This run uses the ASAP7 PDK with modified .lib files. The gates' delay, capacitance and power values were changed, so the results differ from those of the original ASAP7. The other PDK files (.lef, .gds, wire RC) are unchanged.

File: src/rtl/id_ex_if.sv
// ID/EX stage bus bundle: the decode-side inputs plus the registered EX-side outputs.
//  master : decode/control side, drives id_valid, ctrl_in, rs/rt/rd_in, rdata_a/b,
//           imm_in, pc4_in, flush and hold_in, and observes the EX outputs.
//  slave  : the ID/EX stage, drives ex_valid, ex_ctrl, ex_rs/rt/rd, ex_a/b/imm/pc4,
//           stall_if, bubble_cnt and flush_cnt.
interface id_ex_if #(
   parameter int unsigned DATA_W = 32,
   parameter int unsigned CNT_W  = 16
);
   localparam int unsigned CTRL_W = 10;
   localparam int unsigned REG_W  = 5;

   logic              id_valid;
   logic [CTRL_W-1:0] ctrl_in;
   logic [REG_W-1:0]  rs_in;
   logic [REG_W-1:0]  rt_in;
   logic [REG_W-1:0]  rd_in;
   logic [DATA_W-1:0] rdata_a;
   logic [DATA_W-1:0] rdata_b;
   logic [DATA_W-1:0] imm_in;
   logic [DATA_W-1:0] pc4_in;
   logic              flush;
   logic              hold_in;

   logic              ex_valid;
   logic [CTRL_W-1:0] ex_ctrl;
   logic [REG_W-1:0]  ex_rs;
   logic [REG_W-1:0]  ex_rt;
   logic [REG_W-1:0]  ex_rd;
   logic [DATA_W-1:0] ex_a;
   logic [DATA_W-1:0] ex_b;
   logic [DATA_W-1:0] ex_imm;
   logic [DATA_W-1:0] ex_pc4;
   logic              stall_if;
   logic [CNT_W-1:0]  bubble_cnt;
   logic [CNT_W-1:0]  flush_cnt;

   modport master (
      output id_valid, ctrl_in, rs_in, rt_in, rd_in, rdata_a, rdata_b, imm_in, pc4_in,
             flush, hold_in,
      input  ex_valid, ex_ctrl, ex_rs, ex_rt, ex_rd, ex_a, ex_b, ex_imm, ex_pc4,
             stall_if, bubble_cnt, flush_cnt
   );

   modport slave (
      input  id_valid, ctrl_in, rs_in, rt_in, rd_in, rdata_a, rdata_b, imm_in, pc4_in,
             flush, hold_in,
      output ex_valid, ex_ctrl, ex_rs, ex_rt, ex_rd, ex_a, ex_b, ex_imm, ex_pc4,
             stall_if, bubble_cnt, flush_cnt
   );
endinterface

File: src/rtl/id_ex_stage.sv
// ID/EX pipeline register with load-use bubble insertion, branch flush, downstream hold
// and saturating bubble/flush statistics counters.
//  clk, rst_n : rising-edge clock, synchronous active-low reset
//  bus        : id_ex_if slave -- decode inputs in, registered EX outputs and the
//               combinational stall_if out
module id_ex_stage #(
   parameter int unsigned DATA_W = 32,
   parameter int unsigned CNT_W  = 16
) (
   input logic  clk,
   input logic  rst_n,
   id_ex_if.slave bus
);
   localparam int unsigned CTRL_W = 10;
   localparam int unsigned REG_W  = 5;
   localparam logic [CNT_W-1:0] CNT_MAX = '1;

   logic              valid_q,  valid_d;
   logic [CTRL_W-1:0] ctrl_q,   ctrl_d;
   logic [REG_W-1:0]  rs_q,     rs_d;
   logic [REG_W-1:0]  rt_q,     rt_d;
   logic [REG_W-1:0]  rd_q,     rd_d;
   logic [DATA_W-1:0] a_q,      a_d;
   logic [DATA_W-1:0] b_q,      b_d;
   logic [DATA_W-1:0] imm_q,    imm_d;
   logic [DATA_W-1:0] pc4_q,    pc4_d;
   logic [CNT_W-1:0]  bubble_q, bubble_d;
   logic [CNT_W-1:0]  flush_q,  flush_d;
   logic              lu_c;

   // Load in EX whose destination is read by the decode instruction; rt only counts
   // as a source when the decode op actually reads it (R-type, store, branch).
   always_comb begin
      lu_c = valid_q && ctrl_q[4] && (rt_q != REG_W'(0)) && bus.id_valid &&
             ((rt_q == bus.rs_in) ||
              ((rt_q == bus.rt_in) && (bus.ctrl_in[8] || bus.ctrl_in[3] || bus.ctrl_in[2])));
   end

   // A flush discards the decode slot too, so fetch must not be held.
   assign bus.stall_if = bus.flush ? 1'b0 : (lu_c || bus.hold_in);

   // Next-state: flush > hold > load-use bubble > normal load.
   always_comb begin
      valid_d  = valid_q;
      ctrl_d   = ctrl_q;
      rs_d     = rs_q;
      rt_d     = rt_q;
      rd_d     = rd_q;
      a_d      = a_q;
      b_d      = b_q;
      imm_d    = imm_q;
      pc4_d    = pc4_q;
      bubble_d = bubble_q;
      flush_d  = flush_q;
      if (bus.flush || (!bus.hold_in && lu_c)) begin
         valid_d = 1'b0;
         ctrl_d  = '0;
         rs_d    = '0;
         rt_d    = '0;
         rd_d    = '0;
         a_d     = '0;
         b_d     = '0;
         imm_d   = '0;
         pc4_d   = '0;
         if (bus.flush) begin
            flush_d = (flush_q == CNT_MAX) ? flush_q : flush_q + CNT_W'(1);
         end else begin
            bubble_d = (bubble_q == CNT_MAX) ? bubble_q : bubble_q + CNT_W'(1);
         end
      end else if (!bus.hold_in) begin
         valid_d = bus.id_valid;
         ctrl_d  = bus.id_valid ? bus.ctrl_in : '0;
         rs_d    = bus.rs_in;
         rt_d    = bus.rt_in;
         rd_d    = bus.rd_in;
         a_d     = bus.rdata_a;
         b_d     = bus.rdata_b;
         imm_d   = bus.imm_in;
         pc4_d   = bus.pc4_in;
      end
   end

   // State register.
   always_ff @(posedge clk) begin
      if (!rst_n) begin
         valid_q  <= 1'b0;
         ctrl_q   <= '0;
         rs_q     <= '0;
         rt_q     <= '0;
         rd_q     <= '0;
         a_q      <= '0;
         b_q      <= '0;
         imm_q    <= '0;
         pc4_q    <= '0;
         bubble_q <= '0;
         flush_q  <= '0;
      end else begin
         valid_q  <= valid_d;
         ctrl_q   <= ctrl_d;
         rs_q     <= rs_d;
         rt_q     <= rt_d;
         rd_q     <= rd_d;
         a_q      <= a_d;
         b_q      <= b_d;
         imm_q    <= imm_d;
         pc4_q    <= pc4_d;
         bubble_q <= bubble_d;
         flush_q  <= flush_d;
      end
   end

   assign bus.ex_valid   = valid_q;
   assign bus.ex_ctrl    = ctrl_q;
   assign bus.ex_rs      = rs_q;
   assign bus.ex_rt      = rt_q;
   assign bus.ex_rd      = rd_q;
   assign bus.ex_a       = a_q;
   assign bus.ex_b       = b_q;
   assign bus.ex_imm     = imm_q;
   assign bus.ex_pc4     = pc4_q;
   assign bus.bubble_cnt = bubble_q;
   assign bus.flush_cnt  = flush_q;
endmodule

File: src/flat_wrapper.sv
// flat-port wrapper written by rule: the top's interface ports become plain ports
module id_ex_stage_flat 
#(
   parameter int unsigned DATA_W = 32,
   parameter int unsigned CNT_W  = 16
)
  (clk, rst_n, bus_id_valid, bus_ctrl_in, bus_rs_in, bus_rt_in, bus_rd_in, bus_rdata_a, bus_rdata_b, bus_imm_in, bus_pc4_in, bus_flush, bus_hold_in, bus_ex_valid, bus_ex_ctrl, bus_ex_rs, bus_ex_rt, bus_ex_rd, bus_ex_a, bus_ex_b, bus_ex_imm, bus_ex_pc4, bus_stall_if, bus_bubble_cnt, bus_flush_cnt);
  id_ex_if #(.DATA_W(DATA_W), .CNT_W(CNT_W)) bus_i ();
  input logic clk;
  input logic rst_n;
  input wire logic [$bits(bus_i.id_valid)-1:0] bus_id_valid;
  input wire logic [$bits(bus_i.ctrl_in)-1:0] bus_ctrl_in;
  input wire logic [$bits(bus_i.rs_in)-1:0] bus_rs_in;
  input wire logic [$bits(bus_i.rt_in)-1:0] bus_rt_in;
  input wire logic [$bits(bus_i.rd_in)-1:0] bus_rd_in;
  input wire logic [$bits(bus_i.rdata_a)-1:0] bus_rdata_a;
  input wire logic [$bits(bus_i.rdata_b)-1:0] bus_rdata_b;
  input wire logic [$bits(bus_i.imm_in)-1:0] bus_imm_in;
  input wire logic [$bits(bus_i.pc4_in)-1:0] bus_pc4_in;
  input wire logic [$bits(bus_i.flush)-1:0] bus_flush;
  input wire logic [$bits(bus_i.hold_in)-1:0] bus_hold_in;
  output wire logic [$bits(bus_i.ex_valid)-1:0] bus_ex_valid;
  output wire logic [$bits(bus_i.ex_ctrl)-1:0] bus_ex_ctrl;
  output wire logic [$bits(bus_i.ex_rs)-1:0] bus_ex_rs;
  output wire logic [$bits(bus_i.ex_rt)-1:0] bus_ex_rt;
  output wire logic [$bits(bus_i.ex_rd)-1:0] bus_ex_rd;
  output wire logic [$bits(bus_i.ex_a)-1:0] bus_ex_a;
  output wire logic [$bits(bus_i.ex_b)-1:0] bus_ex_b;
  output wire logic [$bits(bus_i.ex_imm)-1:0] bus_ex_imm;
  output wire logic [$bits(bus_i.ex_pc4)-1:0] bus_ex_pc4;
  output wire logic [$bits(bus_i.stall_if)-1:0] bus_stall_if;
  output wire logic [$bits(bus_i.bubble_cnt)-1:0] bus_bubble_cnt;
  output wire logic [$bits(bus_i.flush_cnt)-1:0] bus_flush_cnt;
  assign bus_i.id_valid = bus_id_valid;
  assign bus_i.ctrl_in = bus_ctrl_in;
  assign bus_i.rs_in = bus_rs_in;
  assign bus_i.rt_in = bus_rt_in;
  assign bus_i.rd_in = bus_rd_in;
  assign bus_i.rdata_a = bus_rdata_a;
  assign bus_i.rdata_b = bus_rdata_b;
  assign bus_i.imm_in = bus_imm_in;
  assign bus_i.pc4_in = bus_pc4_in;
  assign bus_i.flush = bus_flush;
  assign bus_i.hold_in = bus_hold_in;
  assign bus_ex_valid = bus_i.ex_valid;
  assign bus_ex_ctrl = bus_i.ex_ctrl;
  assign bus_ex_rs = bus_i.ex_rs;
  assign bus_ex_rt = bus_i.ex_rt;
  assign bus_ex_rd = bus_i.ex_rd;
  assign bus_ex_a = bus_i.ex_a;
  assign bus_ex_b = bus_i.ex_b;
  assign bus_ex_imm = bus_i.ex_imm;
  assign bus_ex_pc4 = bus_i.ex_pc4;
  assign bus_stall_if = bus_i.stall_if;
  assign bus_bubble_cnt = bus_i.bubble_cnt;
  assign bus_flush_cnt = bus_i.flush_cnt;
  id_ex_stage #(.DATA_W(DATA_W), .CNT_W(CNT_W)) u_core (.clk(clk), .rst_n(rst_n), .bus(bus_i));
endmodule
File: config.mk
export PLATFORM = asap7
export DESIGN_NAME = id_ex_stage_flat
export DESIGN_NICKNAME = d
export VERILOG_FILES = /design/src/rtl/id_ex_if.sv /design/src/rtl/id_ex_stage.sv /design/src/flat_wrapper.sv
export SDC_FILE = /design/constraint.sdc
export NUM_CORES = 1
export LEC_CHECK = 0
export BUFFER_PORTS_ARGS = -buffer_cell BUFx2_ASAP7_75t_R
export CAP_MARGIN = 5
export CORE_AREA = 1 1 18 18.2
export CORNER = TC
export CTS_CLUSTER_SIZE = 28
export DETAILED_ROUTE_END_ITERATION = 10
export DIE_AREA = 0 0 19 19.2
export PLACE_DENSITY = 0.73
export SYNTH_ARGS = -nofsm -noshare
export SYNTH_HDL_FRONTEND = slang
export SYNTH_SLANG_ARGS = --single-unit
export TC_NLDM_LIB_FILES = /design/modified/asap7sc7p5t_AO_RVT_TT_nldm_211120.lib /design/modified/asap7sc7p5t_INVBUF_RVT_TT_nldm_220122.lib /design/modified/asap7sc7p5t_OA_RVT_TT_nldm_211120.lib /design/modified/asap7sc7p5t_SIMPLE_RVT_TT_nldm_211120.lib /design/modified/asap7sc7p5t_SEQ_RVT_TT_nldm_220123.lib
File: constraint.sdc
# times in ps, capacitances in fF
create_clock -name clk -period 1310 [get_ports clk]
set_input_delay 65.5 -clock clk [delete_from_list [all_inputs] [get_ports clk]]
set_output_delay 65.5 -clock clk [all_outputs]
set_load 1 [all_outputs]
File: asap7_excerpts/config.mk
# Some lines of asap7/config.mk
# A value set with ?= is a default, which the design's own settings replace.
export DONT_USE_CELLS          = *x1p*_ASAP7* *xp*_ASAP7*
export DONT_USE_CELLS          += SDF* ICG*
export IO_PLACER_H             ?= M4
export IO_PLACER_V             ?= M5
export PLACE_DENSITY ?= 0.60
export MIN_ROUTING_LAYER       ?= M2
export MIN_CLK_ROUTING_LAYER   ?= M4
export MAX_ROUTING_LAYER       ?= M7
File: asap7_excerpts/tech.lef
# Some lines of asap7/lef/asap7_tech_1x_201209.lef
LAYER M1
  TYPE ROUTING ;
  DIRECTION VERTICAL ;
  PITCH 0.036 ;
  WIDTH 0.018 ;
END M1
LAYER M2
  TYPE ROUTING ;
  DIRECTION HORIZONTAL ;
  WIDTH 0.018 ;
  PITCH 0.045 0.036 ;
END M2
LAYER M3
  TYPE ROUTING ;
  DIRECTION VERTICAL ;
  PITCH 0.036 ;
  WIDTH 0.018 ;
END M3
LAYER M4
  TYPE ROUTING ;
  DIRECTION HORIZONTAL ;
  PITCH 0.048 ;
  WIDTH 0.024 ;
END M4
LAYER M5
  TYPE ROUTING ;
  DIRECTION VERTICAL ;
  PITCH 0.048 ;
  WIDTH 0.024 ;
END M5
LAYER M6
  TYPE ROUTING ;
  DIRECTION HORIZONTAL ;
  PITCH 0.064 ;
  WIDTH 0.032 ;
END M6
LAYER M7
  TYPE ROUTING ;
  DIRECTION VERTICAL ;
  PITCH 0.064 ;
  WIDTH 0.032 ;
  TYPE ROUTING ;
  DIRECTION VERTICAL ;
END M7
# Some lines of asap7/lef/asap7sc7p5t_28_R_1x_220121a.lef
SITE asap7sc7p5t
  CLASS CORE ;
  SIZE 0.054 BY 0.270 ;
END asap7sc7p5t
File: asap7_excerpts/setRC.tcl
# Some lines of asap7/setRC.tcl
# kohm/um and fF/um, for estimates until the routed wires are extracted.
set_layer_rc -layer M2 -resistance 4.62311E-02 -capacitance 1.84542E-01
set_layer_rc -layer M3 -resistance 3.63251E-02 -capacitance 1.53955E-01
set_layer_rc -layer M4 -resistance 2.03083E-02 -capacitance 1.89434E-01
set_layer_rc -layer M5 -resistance 1.93005E-02 -capacitance 1.71593E-01
set_layer_rc -layer M6 -resistance 1.18619E-02 -capacitance 1.76146E-01
set_layer_rc -layer M7 -resistance 1.25311E-02 -capacitance 1.47030E-01
set_wire_rc -signal -resistance 3.23151E-02 -capacitance 1.73323E-01
set_wire_rc -clock -resistance 5.13971E-02 -capacitance 1.44549E-01
File: asap7_excerpts/modified/cells.lib
/* modified .lib (not the original values) */
/* Excerpt of the modified library that the flow read. Cells: for some kinds of gate, the type with
   the most instances after synthesis (run 1). It also covers part of the worst setup path after
   synthesis (run 1). Delay tables are given for some arcs of that path, cut to the rows and columns
   near its slews and loads. Of an arc's conditions, only those that set its delay on the path are
   kept. Further tables are examples, with their first few index points only. All files have the
   units and conditions of the first. Other cells, attributes and tables are omitted. */
/* /design/modified/asap7sc7p5t_AO_RVT_TT_nldm_211120.lib (modified) */
library (asap7sc7p5t_AO_RVT_TT_nldm_211120) {
  delay_model : table_lookup;
  capacitive_load_unit (1,ff);
  leakage_power_unit : "1pW";
  time_unit : "1ps";
  voltage_unit : "1V";
  nom_voltage : 0.7;
  lu_table_template (delay_template_7x7_x1) {
    variable_1 : input_net_transition;
    variable_2 : total_output_net_capacitance;
  }
  cell (AO22x1_ASAP7_75t_R) {
    area : 0.13122;
    leakage_power () {
      value : 96.514;
    }
    pin (Y) {
      direction : output;
      function : "(A1 * A2) + (B1 * B2)";
    }
    pin (A1) {
      direction : input;
      capacitance : 0.335957;
      rise_capacitance : 0.335957;
      fall_capacitance : 0.335462;
    }
    pin (A2) {
      direction : input;
      capacitance : 0.367718;
      rise_capacitance : 0.363833;
      fall_capacitance : 0.367718;
    }
    pin (B1) {
      direction : input;
      capacitance : 0.357239;
      rise_capacitance : 0.357239;
      fall_capacitance : 0.35243;
    }
    pin (B2) {
      direction : input;
      capacitance : 0.381098;
      rise_capacitance : 0.381098;
      fall_capacitance : 0.380915;
    }
  }
  cell (AOI211x1_ASAP7_75t_R) {
    area : 0.17496;
    pin (Y) {
      direction : output;
      function : "(!A1 * !B * !C) + (!A2 * !B * !C)";
      timing () {
        related_pin : "A2";
        timing_sense : negative_unate;
        timing_type : combinational;
        cell_fall (delay_template_7x7_x1) {
          index_1 ("20, 40");
          index_2 ("2.88, 5.76");
          values ( \
            "37.3204, 56.3371", \
            "45.0109, 64.2776" \
          );
        }
      }
    }
    pin (A1) {
      direction : input;
      capacitance : 0.739217;
      rise_capacitance : 0.732025;
      fall_capacitance : 0.739217;
    }
    pin (A2) {
      direction : input;
      capacitance : 0.814552;
      rise_capacitance : 0.800347;
      fall_capacitance : 0.814552;
    }
    pin (B) {
      direction : input;
      capacitance : 0.792605;
      rise_capacitance : 0.780267;
      fall_capacitance : 0.792605;
    }
    pin (C) {
      direction : input;
      capacitance : 0.867771;
      rise_capacitance : 0.867771;
      fall_capacitance : 0.867159;
    }
  }
}
/* /design/modified/asap7sc7p5t_INVBUF_RVT_TT_nldm_220122.lib (modified) */
library (asap7sc7p5t_INVBUF_RVT_TT_nldm_211120) {
  lu_table_template (delay_template_7x7_x1) {
    variable_1 : input_net_transition;
    variable_2 : total_output_net_capacitance;
  }
  cell (BUFx2_ASAP7_75t_R) {
    area : 0.0729;
    leakage_power () {
      value : 196.453;
    }
    pin (Y) {
      direction : output;
      function : "A";
    }
    pin (A) {
      direction : input;
      capacitance : 0.368653;
      rise_capacitance : 0.368653;
      fall_capacitance : 0.368619;
    }
  }
  cell (BUFx6f_ASAP7_75t_R) {
    area : 0.1458;
    pin (Y) {
      direction : output;
      function : "A";
      timing () {
        related_pin : "A";
        timing_sense : positive_unate;
        timing_type : combinational;
        cell_fall (delay_template_7x7_x1) {
          index_1 ("10, 20, 40, 80, 160");
          index_2 ("2.88, 5.76, 11.52");
          values ( \
            "28.651, 32.2966, 38.3998", \
            "34.4418, 38.0358, 44.1397", \
            "44.1834, 47.9557, 54.2716", \
            "57.6372, 61.7435, 68.323", \
            "75.8466, 80.443, 87.637" \
          );
        }
      }
    }
    pin (A) {
      direction : input;
      capacitance : 0.82998;
      rise_capacitance : 0.829166;
      fall_capacitance : 0.82998;
    }
  }
  cell (INVx1_ASAP7_75t_R) {
    area : 0.04374;
    leakage_power () {
      value : 38.3691;
    }
    pin (Y) {
      direction : output;
      function : "!A";
      timing () {
        related_pin : "A";
        timing_sense : negative_unate;
        timing_type : combinational;
        cell_rise (delay_template_7x7_x1) {
          index_1 ("5, 10, 20");
          index_2 ("0.72, 1.44");
          values ( \
            "6.90715, 9.84125", \
            "8.69936, 11.6159", \
            "11.5932, 15.2686" \
          );
        }
      }
    }
    pin (A) {
      direction : input;
      capacitance : 0.464946;
      rise_capacitance : 0.464946;
      fall_capacitance : 0.464735;
    }
  }
}
/* /design/modified/asap7sc7p5t_OA_RVT_TT_nldm_211120.lib (modified) */
library (asap7sc7p5t_OA_RVT_TT_nldm_211120) {
  lu_table_template (delay_template_7x7_x1) {
    variable_1 : input_net_transition;
    variable_2 : total_output_net_capacitance;
  }
  power_lut_template (power_template_7x7_x1) {
    variable_1 : input_transition_time;
    variable_2 : total_output_net_capacitance;
  }
  cell (OA211x2_ASAP7_75t_R) {
    area : 0.11664;
    leakage_power () {
      value : 213.902;
    }
    pin (Y) {
      direction : output;
      function : "(A1 * B * C) + (A2 * B * C)";
      timing () {
        related_pin : "B";
        timing_sense : positive_unate;
        timing_type : combinational;
        when : "(A1 * A2 * C)";
        cell_fall (delay_template_7x7_x1) {
          index_1 ("10, 20");
          index_2 ("1.44, 2.88");
          values ( \
            "67.4088, 74.8069", \
            "73.4485, 80.811" \
          );
        }
      }
      internal_power () {
        related_pin : "C";
        when : "(!A1 * A2 * B)";
        rise_power (power_template_7x7_x1) {
          index_1 ("5, 10");
          index_2 ("1.44, 2.88, 5.76");
          values ( \
            "0.153259, 0.158293, 0.164725", \
            "0.151654, 0.156801, 0.163675" \
          );
        }
      }
    }
    pin (A1) {
      direction : input;
      capacitance : 0.327022;
      rise_capacitance : 0.323692;
      fall_capacitance : 0.327022;
    }
    pin (A2) {
      direction : input;
      capacitance : 0.346328;
      rise_capacitance : 0.346156;
      fall_capacitance : 0.346328;
    }
    pin (B) {
      direction : input;
      capacitance : 0.263854;
      rise_capacitance : 0.263854;
      fall_capacitance : 0.259658;
    }
    pin (C) {
      direction : input;
      capacitance : 0.270984;
      rise_capacitance : 0.270984;
      fall_capacitance : 0.265224;
    }
  }
}
/* /design/modified/asap7sc7p5t_SIMPLE_RVT_TT_nldm_211120.lib (modified) */
library (asap7sc7p5t_SIMPLE_RVT_TT_nldm_211120) {
  lu_table_template (delay_template_7x7_x1) {
    variable_1 : input_net_transition;
    variable_2 : total_output_net_capacitance;
  }
  power_lut_template (power_template_7x7_x1) {
    variable_1 : input_transition_time;
    variable_2 : total_output_net_capacitance;
  }
  cell (AND2x2_ASAP7_75t_R) {
    area : 0.08748;
    leakage_power () {
      value : 200.713;
    }
    pin (Y) {
      direction : output;
      function : "(A * B)";
      timing () {
        related_pin : "A";
        timing_sense : positive_unate;
        timing_type : combinational;
        cell_rise (delay_template_7x7_x1) {
          index_1 ("5, 10, 20");
          index_2 ("1.44, 2.88");
          values ( \
            "32.5719, 38.5781", \
            "34.6022, 40.5903", \
            "38.4718, 44.4497" \
          );
        }
      }
    }
    pin (A) {
      direction : input;
      capacitance : 0.473659;
      rise_capacitance : 0.473659;
      fall_capacitance : 0.460701;
    }
    pin (B) {
      direction : input;
      capacitance : 0.515796;
      rise_capacitance : 0.515504;
      fall_capacitance : 0.515796;
    }
  }
  cell (NAND2x1_ASAP7_75t_R) {
    area : 0.08748;
    leakage_power () {
      value : 72.9884;
    }
    pin (Y) {
      direction : output;
      function : "(!A) + (!B)";
      timing () {
        related_pin : "A";
        timing_sense : negative_unate;
        timing_type : combinational;
        cell_rise (delay_template_7x7_x1) {
          index_1 ("5, 10, 20");
          index_2 ("0.72, 1.44, 2.88");
          values ( \
            "15.9807, 20.5456, 29.4491", \
            "18.6225, 23.3372, 32.2109", \
            "24.2561, 28.8819, 37.8657" \
          );
        }
      }
    }
    pin (A) {
      direction : input;
      capacitance : 0.802048;
      rise_capacitance : 0.802048;
      fall_capacitance : 0.772717;
    }
    pin (B) {
      direction : input;
      capacitance : 0.802168;
      rise_capacitance : 0.800963;
      fall_capacitance : 0.802168;
    }
  }
  cell (NOR2x1_ASAP7_75t_R) {
    area : 0.08748;
    leakage_power () {
      value : 96.8341;
    }
    pin (Y) {
      direction : output;
      function : "(!A * !B)";
    }
    pin (A) {
      direction : input;
      capacitance : 0.761034;
      rise_capacitance : 0.732445;
      fall_capacitance : 0.761034;
    }
    pin (B) {
      direction : input;
      capacitance : 0.773057;
      rise_capacitance : 0.773057;
      fall_capacitance : 0.77118;
    }
  }
  cell (NOR2x2_ASAP7_75t_R) {
    area : 0.1458;
    pin (Y) {
      direction : output;
      function : "(!A * !B)";
      timing () {
        related_pin : "A";
        timing_sense : negative_unate;
        timing_type : combinational;
        cell_rise (delay_template_7x7_x1) {
          index_1 ("10, 20, 40");
          index_2 ("1.44, 2.88");
          values ( \
            "17.3817, 22.0075", \
            "21.1618, 26.3285", \
            "26.207, 32.4093" \
          );
        }
      }
    }
    pin (A) {
      direction : input;
      capacitance : 1.4674;
      rise_capacitance : 1.41561;
      fall_capacitance : 1.4674;
    }
    pin (B) {
      direction : input;
      capacitance : 1.55863;
      rise_capacitance : 1.55863;
      fall_capacitance : 1.55308;
    }
  }
  cell (OR2x2_ASAP7_75t_R) {
    area : 0.08748;
    leakage_power () {
      value : 178.721;
    }
    pin (Y) {
      direction : output;
      function : "(A) + (B)";
      internal_power () {
        related_pin : "B";
        rise_power (power_template_7x7_x1) {
          index_1 ("5, 10");
          index_2 ("1.44, 2.88, 5.76");
          values ( \
            "0.212309, 0.223136, 0.233235", \
            "0.207484, 0.218229, 0.228733" \
          );
        }
      }
    }
    pin (A) {
      direction : input;
      capacitance : 0.461112;
      rise_capacitance : 0.450867;
      fall_capacitance : 0.461112;
    }
    pin (B) {
      direction : input;
      capacitance : 0.473895;
      rise_capacitance : 0.473895;
      fall_capacitance : 0.472799;
    }
  }
  cell (OR5x1_ASAP7_75t_R) {
    area : 0.11664;
    pin (Y) {
      direction : output;
      function : "(A) + (B) + (C) + (D) + (E)";
      timing () {
        related_pin : "E";
        timing_sense : positive_unate;
        timing_type : combinational;
        cell_fall (delay_template_7x7_x1) {
          index_1 ("5, 10, 20, 40");
          index_2 ("0.72, 1.44, 2.88");
          values ( \
            "56.331, 61.9824, 70.965", \
            "57.6973, 63.3032, 72.3378", \
            "60.0344, 65.6467, 74.6738", \
            "64.0403, 69.6696, 78.684" \
          );
        }
      }
    }
    pin (A) {
      direction : input;
      capacitance : 0.470162;
      rise_capacitance : 0.470162;
      fall_capacitance : 0.46892;
    }
    pin (B) {
      direction : input;
      capacitance : 0.427397;
      rise_capacitance : 0.416922;
      fall_capacitance : 0.427397;
    }
    pin (C) {
      direction : input;
      capacitance : 0.425885;
      rise_capacitance : 0.41511;
      fall_capacitance : 0.425885;
    }
    pin (D) {
      direction : input;
      capacitance : 0.426459;
      rise_capacitance : 0.415907;
      fall_capacitance : 0.426459;
    }
    pin (E) {
      direction : input;
      capacitance : 0.460409;
      rise_capacitance : 0.449093;
      fall_capacitance : 0.460409;
    }
  }
  cell (XNOR2x2_ASAP7_75t_R) {
    area : 0.16038;
    leakage_power () {
      value : 321.69;
    }
    pin (Y) {
      direction : output;
      function : "(A * B) + (!A * !B)";
      timing () {
        related_pin : "B";
        timing_sense : negative_unate;
        timing_type : combinational;
        when : "!A";
        cell_fall (delay_template_7x7_x1) {
          index_1 ("40, 80");
          index_2 ("1.44, 2.88");
          values ( \
            "48.0645, 52.2141", \
            "54.4819, 58.6015" \
          );
        }
      }
    }
    pin (A) {
      direction : input;
      capacitance : 0.953202;
      rise_capacitance : 0.949025;
      fall_capacitance : 0.953202;
    }
    pin (B) {
      direction : input;
      capacitance : 0.921541;
      rise_capacitance : 0.921541;
      fall_capacitance : 0.819055;
    }
  }
}
/* /design/modified/asap7sc7p5t_SEQ_RVT_TT_nldm_220123.lib (modified) */
library (asap7sc7p5t_SEQ_RVT_TT_nldm_220123) {
  lu_table_template (delay_template_7x7) {
    variable_1 : input_net_transition;
    variable_2 : total_output_net_capacitance;
  }
  power_lut_template (passive_power_template_7x1) {
    variable_1 : input_transition_time;
  }
  cell (DFFHQNx1_ASAP7_75t_R) {
    area : 0.2916;
    leakage_power () {
      value : 165.411;
    }
    pin (QN) {
      direction : output;
      function : "IQN";
      timing () {
        related_pin : "CLK";
        timing_sense : non_unate;
        timing_type : rising_edge;
        cell_rise (delay_template_7x7) {
          index_1 ("5, 10");
          index_2 ("1.44, 2.88");
          values ( \
            "85.9191, 99.0935", \
            "88.7929, 101.97" \
          );
        }
      }
    }
    pin (CLK) {
      direction : input;
      capacitance : 0.34181;
      rise_capacitance : 0.341616;
      fall_capacitance : 0.34181;
      internal_power () {
        when : "(!D * !QN)";
        fall_power (passive_power_template_7x1) {
          index_1 ("5, 10, 20");
          values ( \
            "0.573837, 0.570405, 0.564506" \
          );
        }
      }
    }
    pin (D) {
      direction : input;
      capacitance : 0.402352;
      rise_capacitance : 0.402352;
      fall_capacitance : 0.400108;
    }
    ff (IQN,IQNN) {
      clocked_on : "CLK";
      next_state : "!D";
    }
  }
}
# results with the modified .lib
== The excerpt's cells in the synthesized netlist (run 1) ==
Instances and area
  INVx1: number 191, area 8.354 µm²
  DFFHQNx1: number 186, area 54.238 µm²
  BUFx2: number 153, area 11.154 µm²
  OA211x2: number 150, area 17.496 µm²
  OR2x2: number 146, area 12.772 µm²
  BUFx6f: number 57, area 8.311 µm²
  AND2x2: number 19, area 1.662 µm²
  XNOR2x2: number 16, area 2.566 µm²
  AO22x1: number 10, area 1.312 µm²
  NOR2x1: number 9, area 0.787 µm²
  AOI211x1: number 6, area 1.050 µm²
  NAND2x1: number 6, area 0.525 µm²
  OR5x1: number 4, area 0.467 µm²
  NOR2x2: number 1, area 0.146 µm²
  types not in the excerpt (12): number 69, area 6.867 µm²
  all cells: number 1023, area 127.706 µm²

== Worst setup path after synthesis (run 1), arc by arc ==
No wires, ideal clock.
Start of the path
  path kind: register -> register
  clock arrival at the launching flip-flop: 0.0 ps
Arcs
  DFFHQNx1: timing arc CLK -> QN, edges rise -> rise, slew at the input 0.0 ps, fanout 4, load capacitance 2.81 fF, arc delay 95.6 ps, arrival at the output 95.6 ps
  XNOR2x2: timing arc B -> Y, edges rise -> fall, slew at the input 60.7 ps, fanout 1, load capacitance 0.46 fF, arc delay 48.6 ps, arrival at the output 144.2 ps
  OR5x1: timing arc E -> Y, edges fall -> fall, slew at the input 10.8 ps, fanout 1, load capacitance 0.38 fF, arc delay 55.2 ps, arrival at the output 199.4 ps
  OA21x2: timing arc B -> Y, edges fall -> fall, slew at the input 16.9 ps, fanout 4, load capacitance 3.43 fF, arc delay 46.0 ps, arrival at the output 245.4 ps
  NOR2x2: timing arc A -> Y, edges fall -> rise, slew at the input 32.9 ps, fanout 2, load capacitance 1.19 fF, arc delay 23.4 ps, arrival at the output 268.8 ps
  AOI211x1: timing arc A2 -> Y, edges rise -> fall, slew at the input 25.9 ps, fanout 10, load capacitance 4.15 fF, arc delay 48.0 ps, arrival at the output 316.8 ps
  BUFx6f: timing arc A -> Y, edges fall -> fall, slew at the input 74.1 ps, fanout 10, load capacitance 5.45 fF, arc delay 59.3 ps, arrival at the output 376.1 ps
  BUFx6f: timing arc A -> Y, edges fall -> fall, slew at the input 21.9 ps, fanout 10, load capacitance 2.60 fF, arc delay 35.0 ps, arrival at the output 411.1 ps
  OA211x2: timing arc B -> Y, edges fall -> fall, slew at the input 12.8 ps, fanout 1, load capacitance 0.83 fF, arc delay 66.0 ps, arrival at the output 477.0 ps
  BUFx6f: timing arc A -> Y, edges fall -> fall, slew at the input 24.7 ps, fanout 1, load capacitance 0.40 fF, arc delay 33.6 ps, arrival at the output 510.6 ps
At the end point
  arrival time: 510.6 ps
  data required time: 1300.3 ps
  slack: 789.7 ps

# results with the modified .lib
==> summary.md, run 1 <==
Cells and area
* 54.24 um2 — register area
* 0.6078 — layout cell share with drive strength beyond 1
* 45.56 um2 — combined area of the multi-input logic cells
* 1,327 — non-filler instance count after layout
* 11.95% — Area growth syn-to-layout
* 1,454 — count of fill cells added during filler insertion
* 0 — Ant. Diodes
* 1,346 — post-layout net count

Logic synthesis
* 1,023 — cells after synthesis
* 127.7 um2 — Synth Cell Area
* 0 — async set-reset flop share out of synthesis
* DFFHQNx1_ASAP7_75t_R — commonest register cell after synthesis
* 1 — Warnings, synthesis
* 0.4247 — sequential-to-total area share from yosys stat
* 1,181 — Post-Synthesis Net Count
* 26 — synth unique cells
* 0.1248 um2 — Syn Area/Cell
* 186 — #FFs+latches synth

Flow run
* 0 — max-cap check violation count

Place
* 344 — number of port buffers
* 0.5586 — Final Wtd Congestion
* 1923 um — HPWL after detailed placement
* 1,284 — Post-Place Cells

Route
* 4 — Pre-antenna DRT Iters
* 0 — total DRC errors in the routed layout
* 380 — Iteration-0 DRC Markers
* 2.041 um — DR WL/cell
* 8,685 — total number of vias
* 6.545 — Via density
* 2708 um — routed wire length
* 0 — number of routed nets with antenna violations

Timing
* no — RSZ-0062 raised after global routing
* 631.7 ps — final critical-path required period
* 255.9 ps — slew at the pin closest to its max-slew limit
* 0 ps — Final TNS setup
* 10.04 ps — worst-case clock skew
* 0 — total count of max-transition violations in the final report
* 0.4822 — Final Cycle Share
* 0.2004 — Relative slew margins
* 0 — number of hold violations in the final report
* 0 — total of endpoints with negative setup slack in the final report
* 1583 MHz — Achievable Freq

Setup path
* OA211x2_ASAP7_75t_R — slowest stage cell on the critical path
* 158 ps — Critical Path Max Stage Delay
* 154 — Critical Path Fanout Max
* 1 — buffers and inverters on the worst path
* 1427 ps — Req. time, crit path
* 749 ps — arrival time at the worst endpoint
* flip-flop — Crit. End Element
* flip-flop to flip-flop — class of the most critical setup path
* XNOR2x2, OR4x1, OA21x2, NOR2x2, AOI211x1, BUFx6f, OA211x2 — cells traversed along the worst timing path
* flip-flop — Worst Setup Start Kind
* compound AO/OA/AOI/OAI gates — CP delay by family, top

Clock tree
* 132 ps — clock latency on the worst-skew pair
* 17 — CTS buffer count
* done — CTS tree
* 10 — # hold bufs at CTS
* 2 — clk buf depth
* 0 — number of setup buffers added after CTS
* 30 ps — Clock Pin Slew Worst Setup and Hold Paths
* BUFx4_ASAP7_75t_R — root buffer cell
* 4 — H-tree depth
* 186 — sinks on the clock net
* 0 — post-CTS resize count

Floorplanning
* 63 — FP Rows
* 364.8 um2 — full die area
* 19 um — horizontal die dimension
* 19.20 um — Die H
* 345 — top-level I/O count
* 288.4 um2 — Floorplan Core Area
* 0.4428 — starting utilization of the core area

Power
* 0.0009073 V — Worst IR Drop VDD
* 2274 nW/um2 — power per cell area
* 152.1 nW — leakage power

Global routing
* 4105 um — first-pass GRT wire length
* 155 — maximum number of pins on one net before global-route repair
* 0 — leftover overflow at the end of global routing
* 0.08792 — gr usage total
* 8,170 — vias in the first global route

Status
* finished, final reports clean — status

Hold path
* primary input to flip-flop — worst min path class

-- routing by layer --
layer | GRT usage | vias up | wire length [um]
M4 | 0.04431 | 192 | 347
M2 | 0.2004 | 4407 | 1050
M3 | 0.1521 | 652 | 1133
M1 | - | 3434 | -
M5 | 0.03995 | 0 | 177
M6 | 0 | 0 | 0
M7 | 0 | - | 0
-- per-stage QoR --
step,util,cell area [um2],total power [mW],worst slack [ps],hold slack (ps)
final,0.4957,143.0,0.3251,678.3,10.82
after floorplan,-,127.7,0.2154,789.7,83.38
after global placement,0.4759,137.3,0.2231,688.3,87.86
after detailed placement,0.4759,137.3,0.2232,690.6,91.13
after global routing,0.4957,143.0,0.3346,672.6,4.536
after CTS,0.4946,142.7,0.3271,705.6,5.556
-- layout make-up --
type                       instances  area share
clock buffer                      19     0.02488
clock inverter                    13    0.007750
tap                              126     0.02570
timing repair buffer             357      0.1850
inverter                         191     0.05864
sequential                       186      0.3794
multi-input combinational        435      0.3187
-- layout by cell type, fill, tap and decap left out --
cell	count
INVx5_ASAP7_75t_R	6
AOI211x1_ASAP7_75t_R	6
NOR3x1_ASAP7_75t_R	1
INVx4_ASAP7_75t_R	2
NOR2x2_ASAP7_75t_R	1
INVx3_ASAP7_75t_R	3
OAI21x1_ASAP7_75t_R	8
AND3x1_ASAP7_75t_R	10
OR4x1_ASAP7_75t_R	9
OA21x2_ASAP7_75t_R	7
AO22x1_ASAP7_75t_R	10
BUFx10_ASAP7_75t_R	16
BUFx4_ASAP7_75t_R	2
NOR2x1_ASAP7_75t_R	9
XNOR2x2_ASAP7_75t_R	16
OR2x2_ASAP7_75t_R	146
BUFx16f_ASAP7_75t_R	1
NAND2x1_ASAP7_75t_R	6
AND2x2_ASAP7_75t_R	19
AOI21x1_ASAP7_75t_R	2
BUFx2_ASAP7_75t_R	354
OR5x1_ASAP7_75t_R	4
INVx1_ASAP7_75t_R	190
BUFx4f_ASAP7_75t_R	1
AND5x1_ASAP7_75t_R	3
AO21x1_ASAP7_75t_R	9
INVx2_ASAP7_75t_R	3
NAND3x1_ASAP7_75t_R	1
XOR2x2_ASAP7_75t_R	1
OR3x1_ASAP7_75t_R	17
OA211x2_ASAP7_75t_R	150
BUFx6f_ASAP7_75t_R	2
DFFHQNx1_ASAP7_75t_R	186
-- worst paths after layout --
| path | from | to | slack (ps) | depth (start not counted) |
|---|---|---|---|---|
| worst max-delay path | u_core.bus.ex_rt[2] | u_core.bus.ex_imm[3] | 678 | 7 |
| worst min-delay path | bus_flush | u_core.bus.flush_cnt[14] | 11 | 5 |
| worst max register to register | u_core.bus.ex_rt[2] | u_core.bus.ex_imm[3] | 678 | 7 |
| worst min register to register | u_core.bus.flush_cnt[15] | u_core.bus.flush_cnt[14] | 90 | 1 |
-- Yosys cell counts (10+ instances only) --
cell type             instances  area share
XNOR2x2_ASAP7_75t_R          16       0.020
OR2x2_ASAP7_75t_R           146        0.10
OA211x2_ASAP7_75t_R         150        0.14
AND2x2_ASAP7_75t_R           19       0.013
BUFx2_ASAP7_75t_R           153       0.087
BUFx6f_ASAP7_75t_R           57       0.065
INVx1_ASAP7_75t_R           191       0.065
AND3x1_ASAP7_75t_R           10      0.0069
OR3x1_ASAP7_75t_R            17       0.012
DFFHQNx1_ASAP7_75t_R        186        0.42
AO22x1_ASAP7_75t_R           10       0.010
-- state kept, by name (all words and copies together), names as in the netlist --
register               flops
u_core.bus.ex_rd           5
u_core.bus.ex_pc4         32
u_core.bus.ex_valid        1
u_core.bus.flush_cnt      16
u_core.bus.ex_rs           5
u_core.bus.ex_imm         32
u_core.bus.ex_ctrl        10
u_core.bus.ex_b           32
u_core.bus.ex_rt           5
u_core.bus.bubble_cnt     16
u_core.bus.ex_a           32
-- power by group --
part | switching [mW] | internal (mW) | leakage (nW)
clock | 0.0512 | 0.0570 | 8.50
combinational | 0.0158 | 0.0260 | 114
sequential | 0.00159 | 0.173 | 29.8
total | 0.0685 | 0.256 | 152
-- worst register-to-register path: stages (launching register included) --
cell and delay, ps:
DFFHQNx1_ASAP7_75t_R 115, XNOR2x2_ASAP7_75t_R 50, OR4x1_ASAP7_75t_R 47, OA21x2_ASAP7_75t_R 61
NOR2x2_ASAP7_75t_R 27, AOI211x1_ASAP7_75t_R 27, BUFx6f_ASAP7_75t_R 93, OA211x2_ASAP7_75t_R 196
-- kinds of logic after synthesis --
| family | Yosys count | synth area share |
|---|---|---|
| and+or+nand+nor | 226 | 0.1590 |
| DFF | 186 | 0.4247 |
| xor gates and xnor gates | 17 | 0.02135 |
| AOI/OAI and AO/OA | 192 | 0.1764 |
| buffers and inverters | 402 | 0.2185 |
Power figures use the tool's default switching activity.
==> run 2: changes to the inputs <==
- ABC_AREA: not set -> 1
- CORE_AREA: 1 1 18 18.2 -> 1 1 18.3 18.5
- DIE_AREA: 0 0 19 19.2 -> 0 0 19.3 19.5
- PLACE_DENSITY: 0.73 -> 0.76
- clock period: 1310 -> 520 ps (I/O delays scaled with it)
# results with the modified .lib
==> run 2 against run 1 <==
Compared with the run above: utilization rose by 19 points; global-route usage increased by 1.9 points; wire length increased by 50%; sequential power grew to 2.6 times the previous value; clock skew rose by 0.55 ps; area after synthesis grew 3.9%; first-iteration DRC count is 44% lower; count of clock-buffer cells in the layout unchanged; cell count rose by 49%; non-clock buffer count is 563 higher; critical endpoint is now u_core.bus.ex_a[6]; largest cell class is now buffers; highest routed layer unchanged.
==> summary.md, run 2 <==
Power
* 0.488 — proportion of power drawn by flip-flops and latches
* 203.2 nW — leakage power
* 0.2300 mW — total net switching power
* 0.321 — Clk network pwr share
* 0.2511 — net switching fraction of the power
* 0.6859 mW — Int Pwr
* 0.002143 V — Worst IR Drop VDD
* 0.190 — part of the total power dissipated in combinational logic
* 4463 nW/um2 — power per cell area
* 0.9162 mW — final total power

Logic synthesis
* 0.4086 — sequential-to-total area share from yosys stat
* 965 — cells after synthesis
* 1,123 — Post-Synthesis Net Count
* DFFHQNx1_ASAP7_75t_R — largest area contributor in the netlist
* DFFHQNx1_ASAP7_75t_R (41%), AOI211x1_ASAP7_75t_R (19%), NOR2x1_ASAP7_75t_R (12%) — leading cell types by total area after synthesis
* 132.7 um2 — Synth Cell Area
* 1 — Warnings, synthesis
* 186 — #FFs+latches synth
* 0.1376 um2 — Syn Area/Cell
* 0.4086 — share of Yosys cell area claimed by the top area cell type
* 0 — async set-reset flop share out of synthesis
* 30 — synth unique cells
* DFFHQNx1_ASAP7_75t_R — commonest register cell after synthesis
* INVx1_ASAP7_75t_R — cell with the most instances after synthesis
* INVx1_ASAP7_75t_R (202), DFFHQNx1_ASAP7_75t_R (186), NOR2x1_ASAP7_75t_R (178), AOI211x1_ASAP7_75t_R (146), BUFx2_ASAP7_75t_R (58) — Post-synth top cells

Clock tree
* 30 ps — Clock Pin Slew Worst Setup and Hold Paths
* 2 — clk buf depth
* 4 — H-tree depth
* done — CTS tree
* 131 ps — clock latency on the worst-skew pair
* 186 — sinks on the clock net
* BUFx4_ASAP7_75t_R — root buffer cell
* 17 — CTS buffer count

Global routing
* 10,254 — vias in the first global route
* M2 — layer with the highest usage after global routing
* 5179 um — first-pass GRT wire length
* 0.2115 — routing usage on M3
* 0.1070 — gr usage total
* 0.05490 — GR Util M4
* 0 — leftover overflow at the end of global routing
* 0.2262 — M2 track demand over resource
* 88 — maximum number of pins on one net before global-route repair

Route
* 6.102 — Via density
* 2.066 um — DR WL/cell
* 0 — number of routed nets with antenna violations
* 4072 um — routed wire length
* 4 — Pre-antenna DRT Iters
* 12,027 — total number of vias
* 0 — total DRC errors in the routed layout
* 211 — Iteration-0 DRC Markers

Setup path
* flip-flop to flip-flop — class of the most critical setup path
* 615 ps — arrival time at the worst endpoint
* flip-flop — Crit. End Element
* flip-flop — Worst Setup Start Kind
* 42 — Critical Path Fanout Max
* 629 ps — Req. time, crit path

Place
* 0.5729 — Final Wtd Congestion
* 344 — number of port buffers
* 42.39 ps — Placement Setup Slack
* 1,385 — Post-Place Cells
* 2165 um — HPWL after detailed placement

Hold path
* primary input to flip-flop — worst min path class

Floorplanning
* 19.30 um — horizontal die dimension
* 64 — FP Rows
* 0.4459 — starting utilization of the core area
* 297.7 um2 — Floorplan Core Area
* 376.4 um2 — full die area
* 19.50 um — Die H
* 345 — top-level I/O count

Status
* finished, final reports clean — status

Cells and area
* 0.5551 — layout cell share with drive strength beyond 1
* BUFx2_ASAP7_75t_R (892), INVx1_ASAP7_75t_R (202), DFFHQNx1_ASAP7_75t_R (186) — top library cells by usage in the layout, fill and taps aside
* 0 — Ant. Diodes
* BUFx2_ASAP7_75t_R — most common cell after layout, fill and taps aside
* 54.65% — Area growth syn-to-layout
* 1,988 — post-layout net count
* 0.6896 — post-layout util
* 1,971 — non-filler instance count after layout

Timing
* 6.251 ps — worst hold slack
* 0.9732 — Final Cycle Share
* 13.96 ps — Worst Slack Setup Final
* 506.0 ps — final critical-path required period
* 0 — number of hold violations in the final report
* 10.59 ps — worst-case clock skew
* 0 — total count of max-transition violations in the final report
* 0.2898 — Relative slew margins
* 1976 MHz — Achievable Freq
* 0 — total of endpoints with negative setup slack in the final report
* 227.3 ps — slew at the pin closest to its max-slew limit

Flow run
* 0 — max-cap check violation count

run 2: critical path, stage by stage, from the launching register on:
cell and delay [ps]:
DFFHQNx1_ASAP7_75t_R 124, XNOR2x2_ASAP7_75t_R 46, NOR2x1_ASAP7_75t_R 18, NAND3x1_ASAP7_75t_R 30, AOI21x1_ASAP7_75t_R 23, INVx1_ASAP7_75t_R 14
NOR2x1_ASAP7_75t_R 22, NOR2x2_ASAP7_75t_R 41, CKINVDCx8_ASAP7_75t_R 31, BUFx12f_ASAP7_75t_R 55, AOI211x1_ASAP7_75t_R 22, BUFx2_ASAP7_75t_R 46
run 2: cell families (layout without fill, tap and decap cells):
family | Yosys count | count (layout) | synth area share
buffers and inverters | 283 | 1161 | 0.1265
and+or+nand+nor | 253 | 253 | 0.1794
xor gates and xnor gates | 30 | 30 | 0.03625
DFF | 186 | 186 | 0.4086
AOI/OAI and AO/OA | 213 | 213 | 0.2492
run 2: final timing paths:
kind / start / end / slack (ps) / cells after the start
max: u_core.bus.ex_rt[4] / u_core.bus.ex_a[6] / 14 / 11
min: bus_pc4_in[26] / u_core.bus.ex_pc4[26] / 6 / 6
max reg2reg: u_core.bus.ex_rt[4] / u_core.bus.ex_a[6] / 14 / 11
min reg2reg: u_core.bus.flush_cnt[14] / u_core.bus.flush_cnt[14] / 89 / 1
run 2: stage by stage:
step	area [um2]	setup TNS [ps]
floorplan	132.7	0
global placement	157.3	0
detailed placement	157.3	0
CTS	184.8	0
global route	205.3	-23.12
finish	205.3	0
run 2: area by class of cell:
type,count,area (um2)
fillers,1156,92.39
repair buffers,920,69.46
multi-input cells,496,61.70
flip-flops and latches,186,54.24
inverters,209,9.506
well taps,128,3.732
clock buffers,19,3.601
clock inverters,13,3.033
run 2: power by group through the flow:
| stage | registers, mW | logic (mW) | clock network, mW |
|---|---|---|---|
| 4_1_cts | 0.446 | 0.137 | 0.296 |
| 6_report | 0.447 | 0.175 | 0.294 |
| 5_1_grt | 0.448 | 0.182 | 0.309 |
| 2_1_floorplan | 0.462 | 0.0669 | 0 |
| 3_3_place_gp | 0.464 | 0.105 | 0 |
| 3_5_place_dp | 0.464 | 0.106 | 0 |
run 2: routing by layer:
metal  share of wire  up-vias  routed length (um)
M7                 0        -                   0
M6                 0        0                   0
M4              0.12      193                 471
M5             0.043        0                 177
M3              0.51      844                2082
M1                 -     4744                   -
M2              0.33     6246                1340
run 2: timing repair:
| item | in CTS | in global routing |
|---|---|---|
| hold buffers | 286 | 263 |
| setup buffers | 0 | 2 |
| resized for setup | 0 | 11 |
| hold endpoints to repair | 169 | 107 |
| setup endpoints to repair | 0 | 31 |
==> run 3: changes to the inputs <==
- CELL_PAD_IN_SITES_DETAIL_PLACEMENT: not set -> 1
- CELL_PAD_IN_SITES_GLOBAL_PLACEMENT: not set -> 1
- CORE_AREA: 1 1 18.3 18.5 -> 1 1 20.4 20.6
- DIE_AREA: 0 0 19.3 19.5 -> 0 0 21.4 21.6
- PLACE_DENSITY: 0.76 -> 0.78
# results with the modified .lib
==> run 3 against run 2 <==
Compared with the run above: sequential power about the same; first-iteration DRC count rose by 19%; non-clock buffer count is 61 higher; via count is 4.9% higher; worst setup slack worse by 4.3 ps; clock skew is 1.6 ps lower; largest power group unchanged.
==> summary.md, run 3 (synthesis results as in run 2) <==
Power
* 0.9264 mW — final total power
* 0.001975 V — Worst IR Drop VDD
* 217.0 nW — leakage power
* 4401 nW/um2 — power per cell area

Timing
* 0 — total of endpoints with negative setup slack in the final report
* 510.4 ps — final critical-path required period
* 1959 MHz — Achievable Freq
* 9.014 ps — worst-case clock skew
* 8.490 ps — worst hold slack
* 236.2 ps — slew at the pin closest to its max-slew limit
* yes — RSZ-0062 raised after global routing
* 0.9815 — Final Cycle Share
* 0.2619 — Relative slew margins
* 0 — total count of max-transition violations in the final report
* 0 — number of hold violations in the final report
* 9.616 ps — Worst Slack Setup Final

Cells and area
* 2,050 — post-layout net count
* BUFx2_ASAP7_75t_R (936), INVx1_ASAP7_75t_R (202), DFFHQNx1_ASAP7_75t_R (186) — top library cells by usage in the layout, fill and taps aside
* 0 — Ant. Diodes
* BUFx2_ASAP7_75t_R — most common cell after layout, fill and taps aside
* 0.5701 — layout cell share with drive strength beyond 1
* 58.57% — Area growth syn-to-layout
* 210.5 um2 — final design instance area without fill
* 2,049 — non-filler instance count after layout

Route
* 251 — Iteration-0 DRC Markers
* 2.532 um — DR WL/cell
* 5 — Pre-antenna DRT Iters
* 0 — number of routed nets with antenna violations
* 2711 um — M3 WL
* 12,613 — total number of vias
* 0 — total DRC errors in the routed layout
* 6.156 — Via density
* 480 um — M4 Routed Length
* 1764 um — total routed wire length on the M2 layer
* 5188 um — routed wire length

Setup path
* flip-flop — Worst Setup Start Kind
* 624 ps — Req. time, crit path
* NOR2x2_ASAP7_75t_R — cell type with the highest occurrence count on the critical path
* 4 — buffers and inverters on the worst path
* flip-flop — Crit. End Element
* 124 ps — Critical Path Max Stage Delay
* DFFHQNx1_ASAP7_75t_R — slowest stage cell on the critical path
* 18 — Critical Path Fanout Max
* buffers and inverters — CP delay by family, top
* flip-flop to flip-flop — class of the most critical setup path
* 614 ps — arrival time at the worst endpoint
* XNOR2x2, NOR2x2, NAND3x1, AOI21x1, INVx1, NOR2x1, NOR2x2, INVx8, BUFx12f, BUFx6f, AOI211x1 — cells traversed along the worst timing path

Floorplanning
* 462.2 um2 — full die area
* 375.8 um2 — Floorplan Core Area
* 21.40 um — horizontal die dimension
* 21.60 um — Die H
* 0.3532 — starting utilization of the core area
* 72 — FP Rows
* 345 — top-level I/O count

Place
* 2387 um — HPWL after detailed placement
* 0.5496 — Final Wtd Congestion
* 1,402 — Post-Place Cells
* 344 — number of port buffers
* 157.9 um2 — Placement Cell Area
* 36.56 ps — Placement Setup Slack

Clock tree
* 186 — sinks on the clock net
* BUFx4_ASAP7_75t_R — root buffer cell
* 2 — clk buf depth
* 4 — H-tree depth
* 30 ps — Clock Pin Slew Worst Setup and Hold Paths
* 17 — CTS buffer count
* 135 ps — clock latency on the worst-skew pair
* done — CTS tree

Global routing
* 0.1040 — gr usage total
* 84 — maximum number of pins on one net before global-route repair
* 0 — leftover overflow at the end of global routing
* 10,971 — vias in the first global route
* 6006 um — first-pass GRT wire length

Hold path
* primary input to flip-flop — worst min path class

Status
* finished, final reports clean — status

Flow run
* 0 — max-cap check violation count

==> run 3: cell types whose count changed in the layout (fill, tap and decap cells not counted), moves of 2 or more <==
cell	before	now
BUFx3_ASAP7_75t_R	0	9
INVx4_ASAP7_75t_R	5	2
INVx5_ASAP7_75t_R	0	5
BUFx6f_ASAP7_75t_R	23	26
CKINVDCx5p33_ASAP7_75t_R	6	3
BUFx2_ASAP7_75t_R	892	936
BUFx12f_ASAP7_75t_R	3	8
INVx2_ASAP7_75t_R	6	8
==> run 3: cell type report <==
cell class | count | area (um2)
clock inverter | 13 | 2.070
timing repair buffer | 981 | 75.23
fill | 2861 | 165.3
clock buffer | 19 | 3.558
inverter | 209 | 9.331
tap | 144 | 4.199
sequential | 186 | 54.24
timing repair inverter | 1 | 0.08748
multi-input combinational | 496 | 61.76
==> run 3: timing repair <==
action,in CTS,in global routing
hold endpoints to repair,170,104
setup buffers,0,9
resized for setup,0,26
setup endpoints to repair,0,89
hold buffers,291,314
==> run 3: power by group <==
part,internal (mW),total [mW],switching [mW],leakage (nW)
clock,0.146,0.289,0.143,8.71
sequential,0.437,0.448,0.0110,29.8
combinational,0.107,0.189,0.0820,178
==> run 3: routing by layer <==
metal  global-route usage  share of wire  up-vias
M7                      0              0        -
M6                      0              0        0
M5                0.03160          0.045        0
M4                0.05218          0.093      194
M3                 0.2160           0.52      774
M2                 0.2068           0.34     6776
M1                      -              -     4869
==> run 3: final timing paths <==
| check | start | endpoint | slack, ps | cells after the start |
|---|---|---|---|---|
| worst max register to register | u_core.bus.ex_rt[4] | u_core.bus.ex_imm[11] | 10 | 11 |
| worst min register to register | u_core.bus.flush_cnt[14] | u_core.bus.flush_cnt[14] | 88 | 1 |
| worst max-delay path | u_core.bus.ex_rt[4] | u_core.bus.ex_imm[11] | 10 | 11 |
| worst min-delay path | bus_pc4_in[9] | u_core.bus.ex_pc4[9] | 8 | 6 |
==> run 3: per-stage QoR <==
stage	TNS [ps]	util
final	0	0.5601
after global routing	-337.7	0.5601
after CTS	0	0.4917
after detailed placement	0	0.4203
after global placement	0	0.4203
after floorplan	0	-
==> run 3: worst reg2reg max path, delay by kind of cell (launching register included) <==
| kind | cells | stage delay, ps |
|---|---|---|
| compound gates | 2 | 48 |
| flops | 1 | 124 |
| simple gates | 4 | 111 |
| buf+inv | 4 | 147 |
| xor+xnor | 1 | 49 |
